===== config.mk =====
export PLATFORM = ihp-sg13g2
export DESIGN_NAME = zynq_packer_flat
export DESIGN_NICKNAME = d
export VERILOG_FILES = /design/src/rtl/zynq_packer_if.sv /design/src/rtl/zynq_packer.sv /design/src/flat_wrapper.sv
export SDC_FILE = /design/constraint.sdc
export NUM_CORES = 1
export LEC_CHECK = 0
export BUFFER_PORTS_ARGS = -buffer_cell sg13g2_buf_1
export CORE_MARGIN = 22
export CORE_UTILIZATION = 30
export CTS_BUF_LIST = sg13g2_buf_16
export DETAILED_ROUTE_END_ITERATION = 8
export HOLD_SLACK_MARGIN = 0.15
export PLACE_DENSITY = 0.61
export RECOVER_POWER = 100
export SLEW_MARGIN = 30
export SYNTH_ARGS = -nofsm -noshare
export SYNTH_HDL_FRONTEND = slang
export SYNTH_SLANG_ARGS = --single-unit

===== constraint.sdc =====
create_clock -name CLK -period 1.2 [get_ports CLK]
set_input_delay 0.06 -clock CLK [delete_from_list [all_inputs] [get_ports CLK]]
set_output_delay 0.06 -clock CLK [all_outputs]
set_load 0.02 [all_outputs]

===== src/rtl/zynq_packer_if.sv =====
// Digitizer-FIFO read port and 32-bit packet stream seen by the ZYNQ packer.
// master = packer side, slave = FIFO/ZYNQ side.
interface zynq_packer_if #(
  parameter int WIDTH = 12
);
  logic [WIDTH-1:0] FIFO_Q;
  logic             FIFO_EMPTY;
  logic             FIFO_RD;
  logic [31:0]      M_TDATA;
  logic             M_TVALID;
  logic             M_TLAST;
  logic             M_TREADY;

  modport master (
    input  FIFO_Q, FIFO_EMPTY, M_TREADY,
    output FIFO_RD, M_TDATA, M_TVALID, M_TLAST
  );

  modport slave (
    output FIFO_Q, FIFO_EMPTY, M_TREADY,
    input  FIFO_RD, M_TDATA, M_TVALID, M_TLAST
  );
endinterface


===== src/rtl/zynq_packer.sv =====
// Frames digitizer events (header + samples) into 32-bit header/data/trailer packets; ZP_CHECKSUM_EN adds a sample XOR in the trailer.
// One FIFO read in flight, two cycles per sample; stream words are held while M_TREADY is low and no read is issued meanwhile.
module zynq_packer #(
  parameter int SIZE     = 8,
  parameter int WIDTH    = 12,
  parameter int CNT_BITS = 12
) (
  input  logic                CLK,
  input  logic                RST,
  input  logic [SIZE-1:0]     HOWMANY,
  zynq_packer_if.master       bus,
  output logic                BUSY,
  output logic                HDR_ERR,
  output logic [CNT_BITS-1:0] PKT_CNT
);

  typedef enum logic [3:0] {
    IDLE, CAP_HDR, EMIT_HDR, FETCH_LO, CAP_LO, FETCH_HI, CAP_HI, EMIT_DAT, EMIT_TRL
  } state_t;

  state_t           state_q, state_d;
  logic [SIZE-1:0]  rem_q;
  logic [WIDTH-1:0] lo_q;
  logic [31:0]      tdata_q;
  logic             tvalid_q, tlast_q;
  logic             rd_req, ld_hdr, ld_lo, ld_hi, ld_trl, drop, done;
  logic [11:0]      chk_q;
  logic [11:0]      trl_cnt;

  assign trl_cnt = 12'(PKT_CNT);

  always_ff @(posedge CLK or negedge RST) begin
    if (!RST) state_q <= IDLE;
    else      state_q <= state_d;
  end

  always_comb begin
    state_d = state_q;
    case (state_q)
      IDLE:     if (!bus.FIFO_EMPTY) state_d = CAP_HDR;
      CAP_HDR:  state_d = EMIT_HDR;
      EMIT_HDR: if (bus.M_TREADY) state_d = (rem_q != '0) ? FETCH_LO : EMIT_TRL;
      FETCH_LO: if (!bus.FIFO_EMPTY) state_d = CAP_LO;
      CAP_LO:   state_d = (rem_q == SIZE'(1)) ? EMIT_DAT : FETCH_HI;
      FETCH_HI: if (!bus.FIFO_EMPTY) state_d = CAP_HI;
      CAP_HI:   state_d = EMIT_DAT;
      EMIT_DAT: if (bus.M_TREADY) state_d = (rem_q != '0) ? FETCH_LO : EMIT_TRL;
      EMIT_TRL: if (bus.M_TREADY) state_d = IDLE;
      default:  state_d = IDLE;
    endcase
  end

  always_comb begin
    rd_req = 1'b0;
    ld_hdr = 1'b0;
    ld_lo  = 1'b0;
    ld_hi  = 1'b0;
    ld_trl = 1'b0;
    drop   = 1'b0;
    done   = 1'b0;
    case (state_q)
      IDLE, FETCH_LO, FETCH_HI: rd_req = !bus.FIFO_EMPTY;
      CAP_HDR: ld_hdr = 1'b1;
      CAP_LO:  ld_lo  = 1'b1;
      CAP_HI:  ld_hi  = 1'b1;
      EMIT_HDR, EMIT_DAT: begin
        ld_trl = bus.M_TREADY && (rem_q == '0);
        drop   = bus.M_TREADY && (rem_q != '0);
      end
      EMIT_TRL: done = bus.M_TREADY;
      default: ;
    endcase
  end

  // Gated by reset so a non-empty FIFO is never popped while the packer is held in reset.
  assign bus.FIFO_RD  = rd_req & RST;
  assign bus.M_TDATA  = tdata_q;
  assign bus.M_TVALID = tvalid_q;
  assign bus.M_TLAST  = tlast_q;

  always_ff @(posedge CLK or negedge RST) begin
    if (!RST) begin
      tdata_q  <= '0;
      tvalid_q <= 1'b0;
      tlast_q  <= 1'b0;
      BUSY     <= 1'b0;
      HDR_ERR  <= 1'b0;
      PKT_CNT  <= '0;
      rem_q    <= '0;
      lo_q     <= '0;
    end else begin
      if (ld_hdr) begin
        rem_q    <= HOWMANY;
        BUSY     <= 1'b1;
        tdata_q  <= {8'hA5, bus.FIFO_Q[7:5], bus.FIFO_Q[4:0], 16'(HOWMANY)};
        tvalid_q <= 1'b1;
        if (bus.FIFO_Q[WIDTH-1:8] != '0) HDR_ERR <= 1'b1;
      end
      if (ld_lo) begin
        lo_q  <= bus.FIFO_Q;
        rem_q <= rem_q - SIZE'(1);
        // Odd count: last sample goes out alone with a zero high half.
        if (rem_q == SIZE'(1)) begin
          tdata_q  <= {4'hD, {WIDTH{1'b0}}, 4'h0, bus.FIFO_Q};
          tvalid_q <= 1'b1;
        end
      end
      if (ld_hi) begin
        rem_q    <= rem_q - SIZE'(1);
        tdata_q  <= {4'hD, bus.FIFO_Q, 4'h0, lo_q};
        tvalid_q <= 1'b1;
      end
      if (drop) tvalid_q <= 1'b0;
      if (ld_trl) begin
        tdata_q <= {8'h5A, chk_q, trl_cnt};
        tlast_q <= 1'b1;
      end
      if (done) begin
        tvalid_q <= 1'b0;
        tlast_q  <= 1'b0;
        BUSY     <= 1'b0;
        PKT_CNT  <= PKT_CNT + CNT_BITS'(1);
      end
    end
  end

`ifdef ZP_CHECKSUM_EN
  always_ff @(posedge CLK or negedge RST) begin
    if (!RST)               chk_q <= '0;
    else if (ld_hdr)        chk_q <= '0;
    else if (ld_lo || ld_hi) chk_q <= chk_q ^ bus.FIFO_Q[11:0];
  end
`else
  assign chk_q = '0;
`endif

endmodule


===== src/flat_wrapper.sv =====
// flat-port wrapper written by rule: the top's interface ports become plain ports
module zynq_packer_flat 
#(
  parameter int SIZE     = 8,
  parameter int WIDTH    = 12,
  parameter int CNT_BITS = 12
)
  (CLK, RST, HOWMANY, BUSY, HDR_ERR, PKT_CNT, bus_FIFO_Q, bus_FIFO_EMPTY, bus_M_TREADY, bus_FIFO_RD, bus_M_TDATA, bus_M_TVALID, bus_M_TLAST);
  zynq_packer_if #(.WIDTH(WIDTH)) bus_i ();
  input  logic CLK;
  input  logic RST;
  input  logic [SIZE-1:0] HOWMANY;
  output logic BUSY;
  output logic HDR_ERR;
  output logic [CNT_BITS-1:0] PKT_CNT;
  input wire logic [$bits(bus_i.FIFO_Q)-1:0] bus_FIFO_Q;
  input wire logic [$bits(bus_i.FIFO_EMPTY)-1:0] bus_FIFO_EMPTY;
  input wire logic [$bits(bus_i.M_TREADY)-1:0] bus_M_TREADY;
  output wire logic [$bits(bus_i.FIFO_RD)-1:0] bus_FIFO_RD;
  output wire logic [$bits(bus_i.M_TDATA)-1:0] bus_M_TDATA;
  output wire logic [$bits(bus_i.M_TVALID)-1:0] bus_M_TVALID;
  output wire logic [$bits(bus_i.M_TLAST)-1:0] bus_M_TLAST;
  assign bus_i.FIFO_Q = bus_FIFO_Q;
  assign bus_i.FIFO_EMPTY = bus_FIFO_EMPTY;
  assign bus_i.M_TREADY = bus_M_TREADY;
  assign bus_FIFO_RD = bus_i.FIFO_RD;
  assign bus_M_TDATA = bus_i.M_TDATA;
  assign bus_M_TVALID = bus_i.M_TVALID;
  assign bus_M_TLAST = bus_i.M_TLAST;
  zynq_packer #(.SIZE(SIZE), .WIDTH(WIDTH), .CNT_BITS(CNT_BITS)) u_core (.CLK(CLK), .RST(RST), .HOWMANY(HOWMANY), .bus(bus_i), .BUSY(BUSY), .HDR_ERR(HDR_ERR), .PKT_CNT(PKT_CNT));
endmodule

# [After elaboration in Yosys (flattened, before gate mapping)]
# Cells that the tools add are included.
[totals] register_bits=72 in_bits=24 out_inout_bits=49 wordCells=73
[classes] addsub=2 n_eq_ne=14 mux=33 bitwise=1 n_reduce_logical=14
[op_table] cell="$mux 32" count=5
[op_table] cell="$pmux 4 s8" count=1
[op_table] cell="$mux 4" count=6
[op_table] cell="$mux 8" count=3
[op_table] cell="$mux 1" count=17
[op_table] cell="$eq 4x3->1 const B" count=4
[op_table] cell="$add 12x1->12 const B" count=1
[op_table] cell="$eq 4x2->1 const B" count=2
[op_table] cell="$eq 8x1->1 const B" count=1
[op_table] cell="$logic_not 8->1" count=1
[op_table] cell="$ne 2x2->1 const B" count=4
[op_table] cell="$reduce_bool 8->1" count=1
[op_table] cell="$sub 8x1->8 const B" count=1
[op_table] cell="$reduce_and 5->1" count=1
[op_table] cell="$eq 4x1->1 const B" count=1
[op_table] cell="$eq 4x4->1 const B" count=1
[op_table] cell="$logic_not 4->1" count=1
[op_table] cell="$reduce_bool 2->1" count=2
[op_table] cell="$reduce_bool 4->1" count=1
[op_table] cell="$reduce_bool 3->1" count=1
[op_table] cell="$reduce_or 3->1" count=1
[op_table] cell="$logic_and 1x1->1" count=2
[op_table] cell="$mux 2" count=1
[op_table] cell="$ne 2x1->1 const B" count=1
[op_table] cell="4 further kinds" count=4

# [Logic depth before layout (Yosys ltp)]
# Gate-level depths: netlist of the first run.
[logic_depth] ltp_word=8 ltp_mapped=8 depth_no_buf=5

# [Least setup slack after synthesis of the first run]
# Ideal clock, no wire load.
[synth_path] path_kind="reg-to-reg" startpoint="register u_core.state_q[2]" endpoint="register u_core.PKT_CNT[7]" setup_ns=0.125 arrival_ns=1.146 required_ns=1.075 path_slack_ns=-0.071 path_stages_with_launch=8 path_buffers=2 period_less_slack_ns=1.271 cell_sequence="dfrbpq_1 buf_16 nand2b_2 nor4_2 and4_1 buf_8 nand4_1 xnor2_1"
[synth_via] elab_chain_cells=2
[synth_rtl] element="start: declaration" line_no="zynq_packer.sv:21" rtl="state_t state_q, state_d;"
[synth_rtl] element="start signal: assignment" line_no="zynq_packer.sv:34" rtl="else state_q <= state_d;"
[synth_rtl] element="$eq 4x4->1" line_no="zynq_packer.sv:61" rtl="case (state_q)"
[synth_rtl] element="$mux 1" line_no="zynq_packer.sv:61"
[synth_rtl] element="end signal: assignment" line_no="zynq_packer.sv:122" rtl="PKT_CNT <= PKT_CNT + CNT_BITS'(1);"
[synth_rtl] element="end: declaration" line_no="zynq_packer.sv:14" rtl="output logic [CNT_BITS-1:0] PKT_CNT"
# Every way passes these cells.
# A chain may end at the register's enable or synchronous reset.

# [Final worst setup path of the first run]
[layout_path] startpoint="register u_core.state_q[2]" endpoint="register u_core.tdata_q[6] (netlist: u_core.bus.M_TDATA[6])"
[layout_via] elab_chain_cells=7 elab_cells_between_ends=15 classes_between="eq/ne: 5; mux: 9; reduce/logical: 1"
[layout_rtl] element="$eq 4x1->1" line_no="zynq_packer.sv:61"
[layout_rtl] element="$mux 1" line_no="zynq_packer.sv:61"
[layout_rtl] element="$mux 32" line_no="zynq_packer.sv:92" rtl="if (ld_hdr) begin"
[layout_rtl] element="$mux 32" line_no="zynq_packer.sv:103" rtl="if (rem_q == SIZE'(1)) begin"
[layout_rtl] element="$mux 32" line_no="zynq_packer.sv:99" rtl="if (ld_lo) begin"
[layout_rtl] element="$mux 32" line_no="zynq_packer.sv:108" rtl="if (ld_hi) begin"
[layout_rtl] element="$mux 32 (*)" line_no="zynq_packer.sv:114" rtl="if (ld_trl) begin"
[layout_rtl] element="end signal: assignment" line_no="zynq_packer.sv:104" rtl="tdata_q <= {4'hD, {WIDTH{1'b0}}, 4'h0, bus.FIFO_Q};"
[layout_rtl] element="end signal: assignment" line_no="zynq_packer.sv:110" rtl="tdata_q <= {4'hD, bus.FIFO_Q, 4'h0, lo_q};"
[layout_rtl] element="end signal: assignment" line_no="zynq_packer.sv:115" rtl="tdata_q <= {8'h5A, chk_q, trl_cnt};"
[layout_rtl] element="end: declaration" line_no="zynq_packer.sv:24" rtl="logic [31:0] tdata_q;"
# Every way passes the cells marked *; elsewhere a longest branch is shown, timed or not.

==> results of run 1 <==
[state kept, by name, indices dropped and copies added (netlist names)]
register	cells
u_core.HDR_ERR	1
u_core.bus.M_TDATA	32
u_core.PKT_CNT	12
u_core.lo_q	12
u_core.rem_q	8
u_core.BUSY	1
u_core.state_q	4
u_core.bus.M_TLAST	1
u_core.bus.M_TVALID	1
[critical path, delay by kind of cell, from the launching register on]
| kind | cells | cell delay (ns) |
|---|---|---|
| buf+inv | 3 | 0.35 |
| flops | 1 | 0.19 |
| xor+xnor | 1 | 0.14 |
| simple gates | 4 | 0.43 |
[power by group through the flow]
| stage | Combinational, mW | Sequential [mW] | Clock, mW |
|---|---|---|---|
| floorplan | 1.67 | 4.95 | 0 |
| global placement | 2.83 | 4.76 | 0 |
| detailed placement | 2.88 | 4.79 | 0 |
| CTS | 3.01 | 4.78 | 2.92 |
| global route | 3.37 | 4.84 | 3.02 |
| finish | 3.07 | 4.78 | 2.89 |
[kinds of logic after synthesis]
logic type | after synthesis | share of synthesized area [%]
XOR/XNOR | 14 | 3.23
AND/OR/NAND/NOR | 137 | 19.8
multiplexers | 20 | 5.76
AO/OA/AOI/OAI | 57 | 10.0
buffers and inverters | 40 | 5.16
flip-flops | 72 | 56.0
[placed cells by master, fill, tap and decap left out, types with 2 or more instances in the layout]
cell type,Yosys,routed
o21ai_1,12,12
xnor2_1,11,11
a21o_1,4,4
or2_1,5,5
nor2_1,24,23
a21oi_2,1,2
and3_1,3,3
dfrbpq_1,72,69
nor4_2,2,3
xor2_1,3,3
nor2b_1,5,4
nand3b_1,2,2
a21oi_1,11,10
or3_1,3,3
buf_2,10,16
a221oi_1,12,12
buf_4,0,8
inv_1,21,28
buf_1,7,121
nand2b_1,6,5
nand3_1,15,15
nand4_1,10,10
nor3_1,5,4
nand2b_2,1,2
a22oi_1,17,17
nand2_1,32,31
buf_16,1,17
dfrbpq_2,0,3
and2_2,0,2
dlygate4sd3_1,0,22
buf_8,1,7
nor4_1,4,3
mux2_1,20,20
or4_1,2,2
and2_1,16,14
[through the flow]
step	setup slack (ns)	cells	hold WS, ns	setup TNS (ns)
after floorplan	-0.0592	340	0.157	-0.193
after global routing	-0.117	521	0.193	-2.48
final	-0.0321	521	0.182	-0.0794
after CTS	-0.00892	515	0.169	-0.00892
after detailed placement	-0.0836	463	0.264	-1.11
after global placement	-0.0659	462	0.256	-0.945
[how the worst max path moves through the flow]
| stage | slack, ns | cells past startpoint | endpoint |
|---|---|---|---|
| after floorplan | -0.06 | 7 | u_core.PKT_CNT[7]$_DFFE_PN0P_ |
| after global routing | -0.12 | 7 | u_core.bus.M_TDATA[19]$_DFF_PN0_ |
| after CTS | -0.009 | 7 | u_core.bus.M_TDATA[9]$_DFF_PN0_ |
| after detailed placement | -0.08 | 8 | u_core.bus.M_TDATA[6]$_DFF_PN0_ |
| final | -0.03 | 8 | u_core.bus.M_TDATA[6]$_DFF_PN0_ |
| after global placement | -0.07 | 8 | u_core.bus.M_TDATA[2]$_DFF_PN0_ |
[cell type report]
cell class,count,share of cell area [%]
repair buffers,175,19.4
inverters,21,1.34
flip-flops and latches,72,40.9
clock buffers,17,8.93
multi-input cells,228,28.9
clock inverters,8,0.504
[metal layers]
layer | up-vias | wire length (um) | track usage, %
Metal4 | 2 | 521 | 0.0376
Metal1 | 1610 | - | -
Metal3 | 100 | 6680 | 9.13
Metal2 | 1451 | 8020 | 15.1
Metal5 | - | 15 | 0
[timing repair]
| item | 4_1_cts | 5_1_grt |
|---|---|---|
| hold endpoints to repair | 40 | 0 |
| setup endpoints to repair | 37 | 62 |
| pin swaps | 6 | 13 |
| setup buffers | 5 | 7 |
| resized for setup | 9 | 24 |
| hold buffers | 22 | 0 |
==> impl_results.md, run 1 <==
- Status: finished with violations
- Violated checks: fanout limit, setup timing
- Hold endpoint: u_core.state_q[2]$_DFFE_PN0P_
- WL per Instance: 29.2 um
- Layout Area Growth over Synthesis: 37.1%
- # port buffers: 72
- DR vias/cell: 6.07
- Initial Util: 30.4%
- Routed WL: 15200 um
- Hold Fails Final Rpt: 0
- Antenna violations before repair: 0
- Fmax: 812 MHz
- Worst reg-to-reg path cell count: 8
- Largest net degree at the start of global routing: 17
- Worst setup margin: -0.0321 ns
- Reg2Reg Launch Point: u_core.state_q[2]$_DFFE_PN0P_
- CP Cell Sequence: buf_8 -> xor2_1 -> buf_1 -> nor3_2 -> nor2b_2 -> buf_2 -> nand2_1 -> nand4_1
- N_taps: 0
- Top-area cell type share of the netlist area: 56.0%
- Fin crit period: 1.23 ns
- Antenna cells: 0
- RSZ-0062 raised after global routing: yes
- NetSw: 2.75 mW
- FILL cells: 1286
- Clock root buffer: buf_16
- First-iteration detailed-routing DRC count: 221
- Seq/Total Area, Yosys: 56.0%
- Share of post-route cells with drive strength above 1: 12.7%
- Setup violators final: 6
- Routed Antenna Nets: 0
- Cells after synthesis: 340
- Cell Rows: 38
- Die Height: 189 um
- Total GRT Usage: 5.89%
- Cell area after layout: 0.00863 mm2
- DP Wirelength: 11500 um
- Final Power: 10.7 mW
- Detailed Routing Iterations Pass 1: 4
- Clock share of power: 26.9%
- Most frequent cell after synthesis: dfrbpq_1
- Total gr overflow: 0
- First-pass GRT wire length: 23300 um
- Placed inst area: 0.00726 mm2
- Max Transition Viols Final: 0
- Internal cell power: 7.99 mW
- Clk buf depth: 2
- Worst skew pair latency: 0.22 ns
- CP Data Required Time: 1.29 ns
- Clock Pin Slew Worst Setup and Hold Paths: 0.02 ns
- H-tree depth: 4
- Post-synth cell types: 32
- YS warnings: 1
- Worst Hold Depth: 4
- Crit path arrival time: 1.33 ns
- Residual DRC count: 0
- Multi-input gate area: 0.00249 mm2
- Worst hold-check path type: input pin to flip-flop
- Final #Nets: 539
- Sw Ratio: 25.6%
- PD cells: 1240 mW/mm2
- Die X: 189 um
- FF+latch count, synth: 72
- Cell taking the most area after synthesis: dfrbpq_1
- Post-layout util: 41.6%
- Layout Skew: 0.00817 ns
- Synth Flop Type: dfrbpq_1
- RR Endpoint: u_core.bus.M_TDATA[6]$_DFF_PN0_
- Comb power frac: 28.6%
- Core area: 0.0208 mm2
- Worst reg-to-reg setup slack: -0.03 ns
- Syn_area_per_cell: 18.5 um2
- Peak VDD IR: 8.83 mV
- CP startpoint kind: flip-flop
- Critical path's slowest cell: dfrbpq_2
- Syn Nets: 364
- FF+latch area: 0.00353 mm2
- Kind of end point of the critical path: flip-flop
- Die area: 0.0357 mm2
- Pleak: 814 nW
- Max-capacitance violation count: 0
- Synth top cells by count: dfrbpq_1 (72), nand2_1 (32), nor2_1 (24), inv_1 (21), mux2_1 (20)
- Rel. slew slack: 89.7%
- Via Count: 3163
- # IOs: 73
- Final period utilization: 103%
- CTS tree: built
- Sequential power share: 44.5%
- TritonCTS buffer count: 17
- Max-fanout violation count: 1
- Hold Crit Start: bus_M_TREADY
- Max incr delay on CP: 0.19 ns
- Clk sinks: 72
- Mapped Area: 0.00630 mm2
- Crit Path Max Fanout: 8
- Largest cells by area after synthesis: dfrbpq_1 (56%), mux2_1 (5.8%), nand2_1 (3.7%)
- Routability cong.: 0.509
- CP Class: flip-flop to flip-flop
- Vias in the first global route: 3315
- Worst-Margin Slew: 0.258 ns
- Crit. Startpoint: u_core.state_q[2]$_DFFE_PN0P_
No activity file was read; power rests on OpenSTA's default activity.
==> run 2, diff against run 1 <==
--- a/config.mk
+++ b/config.mk
@@ -11,7 +11,7 @@
 export CTS_BUF_LIST = sg13g2_buf_16
 export DETAILED_ROUTE_END_ITERATION = 8
 export HOLD_SLACK_MARGIN = 0.15
-export PLACE_DENSITY = 0.61
+export PLACE_DENSITY_LB_ADDON = 0.2
 export RECOVER_POWER = 100
 export SLEW_MARGIN = 30
 export SYNTH_ARGS = -nofsm -noshare
==> constraint.sdc (replaced) <==
create_clock -name CLK -period 1.4 [get_ports CLK]
set_input_delay 0.07 -clock CLK [delete_from_list [all_inputs] [get_ports CLK]]
set_output_delay 0.07 -clock CLK [all_outputs]
set_load 0.02 [all_outputs]
==> run 2 against run 1 <==
Net effect:
- the run ends with fanout limit unresolved
- first-iteration DRC count shrank 59%
- via count shrank 7.9%
- die area is the same
- clock skew grew 0.00090 ns
- hold slack lost 0.030 ns
- clock power shrank 14%
- setup slack gained 0.13 ns
- sequential power shrank 14%
- sequential share of layout area grew 1.9 points
- combinational power shrank 25%
- routed wire length shrank 5.5%
- critical path type is now input pin to flip-flop
- highest routed layer is now Metal4
==> impl_results.md, run 2 (same netlist as run 1, synthesis figures left out) <==
- Critical path's slowest cell: dlygate4sd3_1 (was dfrbpq_2)
- Max-fanout violation count: 1 (unchanged)
- Fin crit period: 1.30 ns
- DP Wirelength: 11200 um (was 11500 um)
- Clock Pin Slew Worst Setup and Hold Paths: 0.02 ns (about the same)
- Antenna cells: 0 (unchanged)
- Largest net degree at the start of global routing: 17 (unchanged)
- Residual DRC count: 0 (unchanged)
- Final period utilization: 92.9%
- PD cells: 1080 mW/mm2 (was 1240 mW/mm2)
- Routed Metal2 length: 7640 um (was 8020 um)
- CP Cell Sequence: dlygate4sd3_1 -> buf_1 -> inv_1 -> nor4_2 -> and4_2 -> buf_1 -> nand3_1 -> xnor2_1 (was buf_8 -> xor2_1 -> buf_1 -> nor3_2 -> nor2b_2 -> buf_2 -> nand2_1 -> nand4_1)
- Die area: 0.0357 mm2 (unchanged)
- Metal3 WL: 6650 um (was 6680 um)
- Kind of end point of the critical path: flip-flop (unchanged)
- CTS tree: built (unchanged)
- Fmax: 769 MHz
- Rel. slew slack: 85.7% (was 89.7%)
- N_taps: 0 (unchanged)
- # port buffers: 72 (unchanged)
- Crit path arrival time: 1.39 ns (was 1.33 ns)
- CP Data Required Time: 1.49 ns (was 1.29 ns)
- Routability cong.: 0.509 (about the same)
- Total GRT Usage: 5.62% (was 5.89%)
- Clk buf depth: 2 (unchanged)
- Peak VDD IR: 10.4 mV (was 8.83 mV)
- TritonCTS buffer count: 17 (unchanged)
- Hold slack: 0.152 ns (was 0.182 ns)
- Max reg flops: 32 (unchanged)
- # IOs: 73 (unchanged)
- Status: finished with violations (unchanged)
- Most common cell after layout, fill and taps aside: buf_1 (unchanged)
- Layout Area Growth over Synthesis: 30.9% (was 37.1%)
- CP Class: input pin to flip-flop (was flip-flop to flip-flop)
- CP startpoint kind: input pin (was flip-flop)
- WL per Instance: 29.3 um (was 29.2 um)
- Final #Nets: 510 (was 539)
- Worst-Margin Slew: 0.359 ns (was 0.258 ns)
- Vias in the first global route: 3159 (was 3315)
- DR vias/cell: 5.92 (was 6.07)
- Share of post-route cells with drive strength above 1: 7.32% (was 12.7%)
- Violated checks: fanout limit (was fanout limit, setup timing)
- Initial Util: 30.4% (unchanged)
- Setup TNS: 0 ns (was -0.0794 ns)
- Placed inst area: 0.00703 mm2 (was 0.00726 mm2)
- Layout Skew: 0.00907 ns (was 0.00817 ns)
- Max-capacitance violation count: 0 (unchanged)
- Setup violators final: 0 (was 6)
- Die Height: 189 um (unchanged)
- Routed WL: 14400 um (was 15200 um)
- Total gr overflow: 0 (unchanged)
- Core area: 0.0208 mm2 (unchanged)
- Max Transition Viols Final: 0 (unchanged)
- Antenna violations before repair: 0 (unchanged)
- Worst reg-to-reg setup slack: 0.12 ns (was -0.03 ns)
- Cell Rows: 38 (unchanged)
- Metal4 wire length: 115 um (was 521 um)
- Routed Antenna Nets: 0 (unchanged)
- Most frequent cells in the layout: buf_1 (112), dfrbpq_1 (71), nand2_1 (32) (was buf_1 (121), dfrbpq_1 (69), nand2_1 (31))
- Critical Path Most Common Cell: buf_1
- RSZ-0062 raised after global routing: no (was yes)
- Worst hold-check path type: input pin to asynchronous set/reset pin (was input pin to flip-flop)
- H-tree depth: 4 (unchanged)
- Hold Fails Final Rpt: 0 (unchanged)
- First-pass GRT wire length: 22100 um (was 23300 um)
- Crit Path Max Fanout: 7 (was 8)
- Cell area after layout: 0.00825 mm2 (was 0.00863 mm2)
- Via Count: 2913 (was 3163)
- Die X: 189 um (unchanged)
- Pleak: 834 nW (was 814 nW)
- Clock root buffer: buf_16 (unchanged)
- Buf+Inv Stages, Crit Path: 4 (was 3)
- Worst skew pair latency: 0.22 ns (about the same)
- Clk sinks: 72 (unchanged)
- Max incr delay on CP: 0.35 ns (was 0.19 ns)
- CP delay by family, top: buffers and inverters (was simple AND/OR/NAND/NOR gates)
- First-iteration detailed-routing DRC count: 91 (was 221)
- Detailed Routing Iterations Pass 1: 4 (unchanged)
[run 2: changes by cell type in the layout (fill, tap and decap cells not counted), sizes merged]
cell,delta
dlygate4sd2,-1
buf,-28
[run 2: worst reg2reg max path: stages (launching register included)]
cell	delay, ns
dfrbpq_1	0.21
or4_1	0.22
buf_1	0.11
nor4_2	0.21
a21oi_1	0.10
buf_8	0.12
a221oi_1	0.14
inv_1	0.05
[run 2: layout make-up]
| class | count | area (um2) |
|---|---|---|
| fill | 1297 | 12500 |
| clock buffer | 17 | 771 |
| timing repair buffer | 146 | 1340 |
| multi-input combinational | 228 | 2450 |
| inverter | 21 | 114 |
| clock inverter | 8 | 43.5 |
| sequential | 72 | 3530 |
[run 2: path summary, 6_finish.rpt]
path / from / endpoint / cells past startpoint
setup / recovery: bus_M_TREADY / u_core.PKT_CNT[8]$_DFFE_PN0P_ / 8
hold / removal: RST / u_core.PKT_CNT[11]$_DFFE_PN0P_ / 1
setup reg to reg: u_core.rem_q[2]$_DFFE_PN0P_ / u_core.bus.M_TDATA[25]$_DFF_PN0_ / 7
hold reg to reg: u_core.bus.M_TDATA[12]$_DFF_PN0_ / u_core.bus.M_TDATA[12]$_DFF_PN0_ / 1
max in group asynchronous: RST / u_core.PKT_CNT[1]$_DFFE_PN0P_ / 3
min in group CLK: u_core.bus.M_TDATA[12]$_DFF_PN0_ / u_core.bus.M_TDATA[12]$_DFF_PN0_ / 1
[run 2: power by group]
group,internal (mW),switching [mW],total (mW)
registers,3.80,0.298,4.10
logic,1.08,1.22,2.29
clock network,1.77,0.725,2.49
total,6.64,2.24,8.88
[run 2: layer usage]
metal / share of wire [%] / track usage (%)
Metal4: 0.80 / 0.0125
Metal3: 46 / 9.29
Metal2: 53 / 13.7
Metal5: 0 / 0
[run 2: repair_timing]
action / CTS / global route
resized for setup: 0 / 10
hold buffers: 22 / 0
setup endpoints to repair: 0 / 31
setup buffers: 0 / 3
endpoints found under the hold margin: 40 / 0
[run 2: metrics by stage]
stage | setup slack, ns | util, % | instances | power (mW)
floorplan | 0.129 | - | 340 | 5.67
detailed placement | 0.0447 | 33.9 | 442 | 6.36
CTS | 0.0196 | 39.6 | 489 | 8.92
global route | 0.0119 | 39.7 | 492 | 9.31
global placement | 0.0620 | 33.9 | 442 | 6.35
finish | 0.0996 | 39.7 | 492 | 8.88
==> run 3, diff against run 2 <==
--- a/config.mk
+++ b/config.mk
@@ -12,7 +12,7 @@
 export DETAILED_ROUTE_END_ITERATION = 8
 export HOLD_SLACK_MARGIN = 0.15
 export PLACE_DENSITY_LB_ADDON = 0.2
-export RECOVER_POWER = 100
+export RECOVER_POWER = 25
 export SLEW_MARGIN = 30
 export SYNTH_ARGS = -nofsm -noshare
 export SYNTH_HDL_FRONTEND = slang
==> run 3 against run 2 <==
Net effect:
- the flow still finishes with violations (fanout limit)
- register-to-register slack got worse by 0.02 ns
- combinational power is essentially flat
- sequential share of layout area down 0.056 points
- maximum frequency about the same
- hold slack about the same
- largest power group unchanged
==> impl_results.md, run 3 (same netlist as run 1, synthesis figures left out) <==
- Status: finished with violations (unchanged)
- Violated checks: fanout limit (unchanged)
- Multi-input gate area: 0.00246 mm2 (was 0.00245 mm2)
- Die Height: 189 um (unchanged)
- Max Transition Viols Final: 0 (unchanged)
- Pleak: 834 nW (about the same)
- Core area: 0.0208 mm2 (unchanged)
- PD cells: 1080 mW/mm2 (about the same)
- CP startpoint kind: flip-flop (was input pin)
- Largest net degree at the start of global routing: 17 (unchanged)
- Post-layout util: 39.8% (was 39.7%)
- RR Endpoint: u_core.bus.M_TDATA[18]$_DFF_PN0_ (was u_core.bus.M_TDATA[25]$_DFF_PN0_)
- Setup WS pre-CTS: 0.0447 ns (unchanged)
- Worst Setup EP: u_core.bus.M_TDATA[18]$_DFF_PN0_ (was u_core.PKT_CNT[8]$_DFFE_PN0P_)
- Final period utilization: 92.9% (about the same)
- # IOs: 73 (unchanged)
- Routed Antenna Nets: 0 (unchanged)
- Initial Util: 30.4% (unchanged)
- Detailed Routing Iterations Pass 1: 4 (unchanged)
- Kind of end point of the critical path: flip-flop (unchanged)
- Setup violators final: 0 (unchanged)
- DR vias/cell: 5.92 (about the same)
- Most frequent cells in the layout: buf_1 (112), dfrbpq_1 (71), nand2_1 (32) (unchanged)
- Routability cong.: 0.509 (unchanged)
- Post-route insts no fill: 492 (unchanged)
- First-pass GRT wire length: 22100 um (unchanged)
- DP Wirelength: 11200 um (unchanged)
- Share of post-route cells with drive strength above 1: 7.52% (was 7.32%)
- N_taps: 0 (unchanged)
- Final Power: 8.89 mW (was 8.88 mW)
- Most common cell after layout, fill and taps aside: buf_1 (unchanged)
- Cell Rows: 38 (unchanged)
- Max-fanout violation count: 1 (unchanged)
- Layout Area Growth over Synthesis: 31.1% (was 30.9%)
- Max-capacitance violation count: 0 (unchanged)
- Worst hold-check path type: input pin to asynchronous set/reset pin (unchanged)
- CP Data Required Time: 1.50 ns (was 1.49 ns)
- Worst setup margin: 0.0996 ns (about the same)
- Crit path arrival time: 1.40 ns (was 1.39 ns)
- Final #Nets: 510 (unchanged)
- Crit Path Max Fanout: 8 (was 7)
- FF+latch area: 0.00353 mm2 (unchanged)
- Via Count: 2915 (was 2913)
- Antenna cells: 0 (unchanged)
- CTS tree: built (unchanged)
- Hold Fails Final Rpt: 0 (unchanged)
- Crit. Startpoint: u_core.state_q[0]$_DFFE_PN0P_ (was bus_M_TREADY)
- Placed inst area: 0.00703 mm2 (unchanged)
- First-iteration detailed-routing DRC count: 91 (unchanged)
- Worst reg-to-reg path cell count: 8 (was 7)
- Fin crit period: 1.30 ns (about the same)
- Worst skew pair latency: 0.22 ns (about the same)
- Total GRT Usage: 5.62% (unchanged)
- Worst-Margin Slew: 0.363 ns (was 0.359 ns)
- Peak VDD IR: 10.4 mV (about the same)
- Vias in the first global route: 3159 (unchanged)
- Max reg flops: 32 (unchanged)
- Clock Pin Slew Worst Setup and Hold Paths: 0.02 ns (about the same)
- Clk buf depth: 2 (unchanged)
- Layout Skew: 0.00915 ns (was 0.00907 ns)
- Clock root buffer: buf_16 (unchanged)
- Routed WL: 14400 um (about the same)
- WL per Instance: 29.3 um (about the same)
- Residual DRC count: 0 (unchanged)
- Clk sinks: 72 (unchanged)
- Cells after DPL: 442 (unchanged)
- Antenna violations before repair: 0 (unchanged)
- Total gr overflow: 0 (unchanged)
- CP Class: flip-flop to flip-flop (was input pin to flip-flop)
- Rel. slew slack: 85.5% (was 85.7%)
- Reg2Reg Launch Point: u_core.state_q[0]$_DFFE_PN0P_ (was u_core.rem_q[2]$_DFFE_PN0P_)
- # port buffers: 72 (unchanged)
- FILL cells: 1297 (unchanged)
- H-tree depth: 4 (unchanged)
- Worst reg-to-reg setup slack: 0.1 ns (was 0.12 ns)
- Die X: 189 um (unchanged)
- Die area: 0.0357 mm2 (unchanged)
- Cell area after layout: 0.00826 mm2 (was 0.00825 mm2)
- Fmax: 769 MHz (about the same)
- TritonCTS buffer count: 17 (unchanged)
run 3: repair_timing:
action	CTS	global route
hold buffers	22	0
setup endpoints to repair	0	31
resized for setup	0	10
setup buffers	0	3
endpoints found under the hold margin	40	0
run 3: layout make-up:
class / count / share of cell area (%)
Clock buffer: 17 / 9.34
Clock inverter: 8 / 0.527
Inverter: 21 / 1.38
Multi-Input combinational cell: 228 / 29.8
Sequential cell: 72 / 42.7
Timing Repair Buffer: 146 / 16.2
run 3: how the worst min path moves through the flow:
stage / end / startpoint / cells after the start / slack [ns]
2_1_floorplan: u_core.BUSY$_DFFE_PN0P_ / RST / 0 / 0.17
3_3_place_gp: u_core.bus.M_TDATA[14]$_DFF_PN0_ / u_core.bus.M_TDATA[14]$_DFF_PN0_ / 1 / 0.26
3_5_place_dp: u_core.bus.M_TDATA[13]$_DFF_PN0_ / u_core.bus.M_TDATA[13]$_DFF_PN0_ / 1 / 0.27
4_1_cts: u_core.PKT_CNT[11]$_DFFE_PN0P_ / RST / 1 / 0.17
5_1_grt: u_core.PKT_CNT[11]$_DFFE_PN0P_ / RST / 1 / 0.18
6_report: u_core.PKT_CNT[11]$_DFFE_PN0P_ / RST / 1 / 0.15
run 3: critical path, stage by stage, from the launching register on:
cell	delay, ns
dfrbpq_1	0.24
buf_2	0.14
inv_1	0.08
o21ai_1	0.17
nand2_1	0.09
buf_4	0.11
buf_2	0.12
mux2_1	0.14
and2_1	0.08
run 3: where the power goes:
part	total, mW	internal [mW]	switching [mW]
Sequential	4.10	3.80	0.299
Combinational	2.30	1.09	1.22
Clock	2.49	1.77	0.725
run 3: routing by layer:
metal	up-vias	wire [um]	global-route usage (%)
Metal1	1554	-	-
Metal5	-	0	0
Metal4	0	121	0.0125
Metal3	28	6660	9.29
Metal2	1333	7620	13.7
run 3: per-stage QoR:
step / setup TNS, ns / hold WS [ns]
detailed placement: 0 / 0.265
CTS: 0 / 0.171
global route: -0.00918 / 0.181
global placement: 0 / 0.261
floorplan: 0 / 0.167
finish: 0 / 0.152
